**src/rtl/wb_regfile.sv**
```systemverilog
// Writeback stage plus the 32x32 architectural register file: result select,
// single write port, two combinational read ports with same-cycle bypass.
module wb_regfile #(
  parameter int DATA_W = 32,
  parameter int ADDR_W = 5,
  parameter int NREGS  = 32
) (
  input  logic              clk,
  input  logic              rst,
  input  logic              Regfile_weW,
  input  logic              memToRegW,
  input  logic [DATA_W-1:0] aluOutW,
  input  logic [DATA_W-1:0] readDataW,
  input  logic [ADDR_W-1:0] writeRegAddrW,
  output logic [DATA_W-1:0] resultW,
  input  logic [ADDR_W-1:0] raddr1,
  output logic [DATA_W-1:0] rdata1,
  input  logic [ADDR_W-1:0] raddr2,
  output logic [DATA_W-1:0] rdata2,
  output logic [31:0]       wbCount,
  input  logic              clr_count
);

  localparam logic [ADDR_W-1:0] ZERO_A = {ADDR_W{1'b0}};
  localparam logic [DATA_W-1:0] ZERO_D = {DATA_W{1'b0}};

  logic [DATA_W-1:0] regs_q [NREGS];
  logic [31:0]       wb_count_q;
  logic [31:0]       wb_count_d;
  logic              we_eff_s;

  // Writeback value select, independent of the write enable
  always_comb begin
    resultW = aluOutW;
    if (memToRegW) begin
      resultW = readDataW;
    end else begin
      resultW = aluOutW;
    end
  end

  // r0 is never a write target; a low enable masks any X on the address
  always_comb begin
    we_eff_s = Regfile_weW && (writeRegAddrW != ZERO_A);
  end

  // Register storage; r0 is held at zero and only ever read as zero
  always_ff @(posedge clk or posedge rst) begin
    if (rst) begin
      for (int i = 0; i < NREGS; i++) begin
        regs_q[i] <= ZERO_D;
      end
    end else if (we_eff_s) begin
      regs_q[writeRegAddrW] <= resultW;
    end
  end

  // Read port 1 with write-through bypass for the WB-to-ID hazard
  always_comb begin
    rdata1 = ZERO_D;
    if (raddr1 == ZERO_A) begin
      rdata1 = ZERO_D;
    end else if (we_eff_s && (writeRegAddrW == raddr1)) begin
      rdata1 = resultW;
    end else begin
      rdata1 = regs_q[raddr1];
    end
  end

  // Read port 2, same rules as port 1
  always_comb begin
    rdata2 = ZERO_D;
    if (raddr2 == ZERO_A) begin
      rdata2 = ZERO_D;
    end else if (we_eff_s && (writeRegAddrW == raddr2)) begin
      rdata2 = resultW;
    end else begin
      rdata2 = regs_q[raddr2];
    end
  end

  // Retired-writeback count; clear wins over a same-cycle increment
  always_comb begin
    wb_count_d = wb_count_q;
    if (clr_count) begin
      wb_count_d = 32'd0;
    end else if (we_eff_s) begin
      wb_count_d = wb_count_q + 32'd1;
    end else begin
      wb_count_d = wb_count_q;
    end
  end

  // Counter register, wraps silently
  always_ff @(posedge clk or posedge rst) begin
    if (rst) begin
      wb_count_q <= 32'd0;
    end else begin
      wb_count_q <= wb_count_d;
    end
  end

  assign wbCount = wb_count_q;

  wb_regfile_chk #(
    .DATA_W(DATA_W),
    .ADDR_W(ADDR_W)
  ) u_chk (
    .rst       (rst),
    .memToRegW (memToRegW),
    .aluOutW   (aluOutW),
    .readDataW (readDataW),
    .resultW   (resultW),
    .raddr1    (raddr1),
    .rdata1    (rdata1),
    .raddr2    (raddr2),
    .rdata2    (rdata2)
  );

endmodule

// Structural invariants of the writeback/regfile outputs.
module wb_regfile_chk #(
  parameter int DATA_W = 32,
  parameter int ADDR_W = 5
) (
  input logic              rst,
  input logic              memToRegW,
  input logic [DATA_W-1:0] aluOutW,
  input logic [DATA_W-1:0] readDataW,
  input logic [DATA_W-1:0] resultW,
  input logic [ADDR_W-1:0] raddr1,
  input logic [DATA_W-1:0] rdata1,
  input logic [ADDR_W-1:0] raddr2,
  input logic [DATA_W-1:0] rdata2
);

  localparam logic [ADDR_W-1:0] ZERO_A = {ADDR_W{1'b0}};
  localparam logic [DATA_W-1:0] ZERO_D = {DATA_W{1'b0}};

  // r0 always reads zero on both ports
  always_comb begin
    a_r0_port1: assert ((rst !== 1'b0) || (raddr1 !== ZERO_A) || (rdata1 === ZERO_D))
      else $error("r0 read on port 1 returned %h", rdata1);
    a_r0_port2: assert ((rst !== 1'b0) || (raddr2 !== ZERO_A) || (rdata2 === ZERO_D))
      else $error("r0 read on port 2 returned %h", rdata2);
  end

  // Load select must pass load data through unchanged
  always_comb begin
    a_result_sel: assert ((memToRegW !== 1'b1) || (resultW === readDataW))
      else $error("resultW %h does not match load data %h", resultW, readDataW);
    a_result_alu: assert ((memToRegW !== 1'b0) || (resultW === aluOutW))
      else $error("resultW %h does not match ALU result %h", resultW, aluOutW);
  end

endmodule

```
**config.mk**
```make
export PLATFORM = asap7
export DESIGN_NAME = wb_regfile
export DESIGN_NICKNAME = d
export VERILOG_FILES = /design/src/rtl/wb_regfile.sv
export SDC_FILE = /design/constraint.sdc
export NUM_CORES = 2
export LEC_CHECK = 0
export BUFFER_PORTS_ARGS = -buffer_cell BUFx2_ASAP7_75t_R
export CAP_MARGIN = 15
export CORE_MARGIN = 2
export CORE_UTILIZATION = 38
export CORNER = BC
export DETAILED_ROUTE_END_ITERATION = 12
export SYNTH_ARGS = -nofsm -noshare
export SYNTH_HDL_FRONTEND = slang
export SYNTH_SLANG_ARGS = --single-unit
```
**constraint.sdc**
```tcl
# times in ps, capacitances in fF
create_clock -name clk -period 6340 [get_ports clk]
set_input_delay 634 -clock clk [delete_from_list [all_inputs] [get_ports clk]]
set_output_delay 634 -clock clk [all_outputs]
set_load 1 [all_outputs]
```
* After elaboration in Yosys (flattened, before gate mapping)
Index checks and enable logic that the tools add are counted.
** Cells by class
- Add/sub/neg operators :: 1
- Magnitude comparators :: 4
- Equality and inequality tests :: 2
- Multiplexer cells :: 16
- Bitwise gates (word level) :: 3
- Reductions and logical operators :: 8
** Operator list (number)
- 1024-bit bitwise mux :: 1
- 32-bit 2-to-1 mux :: 12
- 32-bit binary-select mux with 5-bit select :: 2
- 32-bit demux with 5-bit select :: 1
- 32-bit by 1-bit adder with 32-bit output (second input constant) :: 1
- 6-bit greater-or-equal comparator (second input constant) :: 3
- 5-bit NOT with 6-bit output :: 3
- 5-bit == test :: 2
- 5-bit logical NOT :: 2
- 6-bit by 1-bit less-than comparator with 1-bit output (second input constant) :: 1
- 5-bit nonzero test :: 1
- 1-bit logical AND :: 4
- 2-bit nonzero test :: 1
** Word-level totals
- Register bits :: 1056

* Longest topological paths before layout
- Word-level depth :: 6
- Gate-level depth with buffers :: 10

* Least setup slack after synthesis
Ideal clock, no wire load.
- Path kind :: input -> output
- Start :: input port raddr1[1]
- End :: output port rdata1[11]
- Data arrival time :: 822.8 ps
- Data required time :: 5706.0 ps
- Path slack :: 4883.2 ps
- Stages on the path :: 8
- Buffers on the path :: 4
- Cells stage by stage :: BUFx2 BUFx2 BUFx2 BUFx2 OA211x2 OR4x1 AO32x1 OA21x2
** On the way
- Longest elaborated chain between the ends :: 6
- Elaborated cells between the ends (all ways) :: 9
- Classes of those cells :: eq/ne: 1; mux: 5; bitwise: 1; reduce/logical: 2
** Ends and longest elaborated chain
- from (decl) :: RTL line 16 : input logic [ADDR_W-1:0] raddr1,
- 5-bit NOT with 6-bit output (not written as such) :: RTL line 66 : rdata1 = regs_q[raddr1];
- 32-bit binary-select mux with 5-bit select :: RTL line 66
- 32-bit 2-to-1 mux (not written as such) (2 in series) :: RTL line 66
- 32-bit 2-to-1 mux :: RTL line 63 : end else if (we_eff_s && (writeRegAddrW == raddr1)) begin
- 32-bit 2-to-1 mux (*) :: RTL line 61 : if (raddr1 == ZERO_A) begin
- to (decl) :: RTL line 17 : output logic [DATA_W-1:0] rdata1,
Mark *: on every way between the ends. The rest lies on a longest branch, timed or not. The select of a mux whose other input is x is not followed.

* Final worst setup path
- Start :: input port raddr1[1]
- End :: output port rdata1[1]
Same word-level chain as after synthesis.

==> summary.txt <==
Yosys
  – Adder-Cell Fraction of Synth Area: 0%
  – Ys flop type: DFFASRHQNx1
  – Synth Register Bits: 1024
  – Post-synthesis sequential area ratio: 40.48%
  – Synth cell types: 35
  – Largest family of logic cells by synthesized area: compound AO/OA/AOI/OAI gates
  – Post-synthesis xor/xnor area fraction: 0.4561%
  – Synthesis Warnings: 1
  – Area share of and/or/nand/nor cells after synthesis: 18.82%
  – Avg Cell Area, Syn: 0.1311 sq um
  – Synth top area share: 40.48%
  – Post-synthesis compound-gate area fraction: 31.93%
  – Top cells by area, synth: DFFASRHQNx1, NAND2x1, OA21x2
  – Synth async-reset ratio: 100.0%
  – Mapped Cells: 7316
  – Post-Syn Area: 959.0 sq um
  – Synth area leader: DFFASRHQNx1

Cells and area
  – Design Area, Final: 0.001026 sq mm
  – # diodes: 0
  – Synthesis-to-layout area growth: 7.038%
  – Share of cells above drive strength 1: 33.35%
  – Final Net Count: 8074
  – Core Util, Final: 40.96%
  – Fillers: 12430

Setup path
  – Crit-path cells: BUFx6f > BUFx6f > NOR2x2 > BUFx3 > OA211x2 > OR4x1 > AO222x2 > AO221x1 > BUFx2
  – Worst setup EP type: output pin
  – CP max stage cell: NOR2x2
  – Crit-path most repeated cell: BUFx6f
  – Critical path data required time: 5706 ps
  – Buffers & Inverters on Critical Path: 4
  – Crit-path max cell delay: 104 ps
  – Crit path DAT: 1199 ps
  – Kind of cell adding the most delay to the critical path: simple AND/OR/NAND/NOR gates
  – CP startpoint kind: primary input
  – Critical Path Fanout Max: 94
  – WS Path Type: in2out

Clocking
  – CTS Hold Buffers Added: 0
  – Clock Tree Root: BUFx16f
  – Resized cells post-CTS: 0
  – Worst-path clk slew: 14 ps
  – Clock Path Buffers: 3
  – Latest clock arrival within the worst-skew pair: 80 ps
  – CTS tree: built
  – CTS H-tree depth: 2
  – Num CTS Buffers: 56
  – Sink Count: 1024
  – Setup Fix Bufs, Post-CTS: 0

Run status
  – Status: finished with violations
  – Failing checks: slew limit

Timing
  – WHS: 48.52 ps
  – Setup violations, final: 0
  – F_max: 545.4 MHz
  – Worst slew pin tran: 351.9 ps
  – Setup WS post-layout: 4507 ps
  – Rel. slew slack: -9.956%
  – RSZ-0062 raised after global routing: false
  – Pins Over Slew Limit: 95
  – Fin. Hold Viols: 0
  – Period minus WS final: 1833 ps
  – Setup TNS: 0 ps
  – Skew final: 8.000 ps
  – Final Cycle Share: 28.92%

Floorplanning
  – Initial Util: 38.27%
  – Total die area: 0.002941 sq mm
  – I/O pins: 212
  – FP Rows: 185
  – Core ar.: 0.002506 sq mm
  – Die height: 54.24 um
  – Die width: 54.24 um

Placement
  – Dpl hpwl: 20.62 mm
  – I/O Buffers: 211
  – Place WS: 4596 ps
  – Post-DP Area: 995.0 sq um
  – Gpl congestion: 0.5974

Power
  – Leakage Power: 537.8 nW
  – Peak supply drop: 0.0004189 V
  – PwrDens: 836.0 mW/mm^2

Detailed routing
  – Via Count: 80960
  – Initial drt markers: 2465
  – DRT Wirelength: 35.90 mm
  – Avg WL per Cell: 4.179 um
  – Via-to-Cell Ratio: 9.423
  – Detail Route Antenna Nets: 0
  – Residual DRC: 0
  – Detailed Routing Iterations Pass 1: 6

Run
  – Max cap viols: 0

GRT
  – First-pass GRT wire length: 48.30 mm
  – Vias in the first global route: 65050
  – Total global-route track usage: 13.92%
  – Total grt overflow: 0
  – Largest net degree at the start of global routing: 132

Worst hold path
  – Hold crit path type: reg2reg
## per-layer routing
layer  part of all wire (%)  wire length, um  global-route usage [%]
M2                       33            11900                   32.19
M3                       46            16690                   27.42
M4                       17             6233                   5.914
M5                      3.0             1062                   2.646
M6                    0.042               15                       0
M7                    0.019                7                       0
## power breakdown
group	switching, mW	internal [mW]
clock network	0.0929	0.138
logic	0.127	0.155
registers	0.0491	0.296
total	0.269	0.589
## registers in the layout (all words and copies together), names as in the netlist
signal   count
regs_q     992
wbCount     32
## metrics by stage
step,instances,power (mW)
after floorplan,8339,0.6144
after global placement,8485,0.6237
after detailed placement,8486,0.6256
after CTS,8588,0.8528
after global routing,8591,0.8767
final,8591,0.8581
## worst min-delay path: cells and delay by family, from the launching register on
family	cells	cell delay (ps)
AO/OA/AOI/OAI	1	12
flip-flops	1	42
AND/OR/NAND/NOR	1	7
## area by class of cell
class	instances	area, sq um	share of cell area, %
clock inverter	11	1.181	0.1151
sequential	1024	388.2	37.82
multi-input combinational	4974	492.4	47.97
inverter	568	24.99	2.435
clock buffer	91	29.35	2.859
timing repair buffer	342	29.36	2.861
tie	1024	44.79	4.364
tap	557	16.24	1.582
## synthesized netlist by cell type (all sizes together) (23+ instances only)
cell type / number
OA211: 665
AO221: 72
INV: 568
OA33: 23
NOR2: 76
OR5: 34
OA21: 1167
DFFASRHQN: 1024
OR2: 43
OAI21: 45
BUF: 749
AO21: 780
OR3: 117
AOI22: 42
AND2: 267
NAND2: 1387
AO32: 54
OR4: 43
AND3: 67
## worst paths after layout
kind	startpoint	to	slack, ps	depth (start not counted)
setup / recovery	raddr1[1]	rdata1[1]	4507	9
hold / removal	regs_q[938]$_DFFE_PP0P_	regs_q[938]$_DFFE_PP0P_	49	2
setup reg to reg	wbCount[1]$_DFFE_PP0P_	wbCount[28]$_DFFE_PP0P_	6054	6
hold reg to reg	regs_q[938]$_DFFE_PP0P_	regs_q[938]$_DFFE_PP0P_	49	2
max in group asynchronous	rst	regs_q[100]$_DFFE_PP0P_	5339	6
min in group asynchronous	rst	regs_q[85]$_DFFE_PP0P_	567	2
## placed cells by master, fill, tap and decap left out, types with 11 or more instances in the layout
cell / instances
AND2x2: 266
AND3x1: 60
AO21x1: 780
AO221x1: 72
AO22x1: 21
AO32x1: 54
AOI221x1: 22
AOI22x1: 42
BUFx2: 222
BUFx24: 52
BUFx3: 105
BUFx6f: 23
BUFx8: 11
DFFASRHQNx1: 1024
INVx1: 561
INVx3: 11
NAND2x1: 1372
NAND2x2: 15
NOR2x1: 75
OA211x2: 665
OA21x2: 1167
OA33x2: 23
OAI21x1: 45
OR2x2: 43
OR3x1: 117
OR4x1: 38
OR5x1: 34
TIEHIx1: 1024
XNOR2x2: 19
## kinds of logic after synthesis
kind of cell,after synthesis
AO/OA/AOI/OAI,2906
XOR/XNOR,27
buffers and inverters,1317
flip-flops,1024
other,1
AND/OR/NAND/NOR,2041
(Power assumes the default switching activity.)
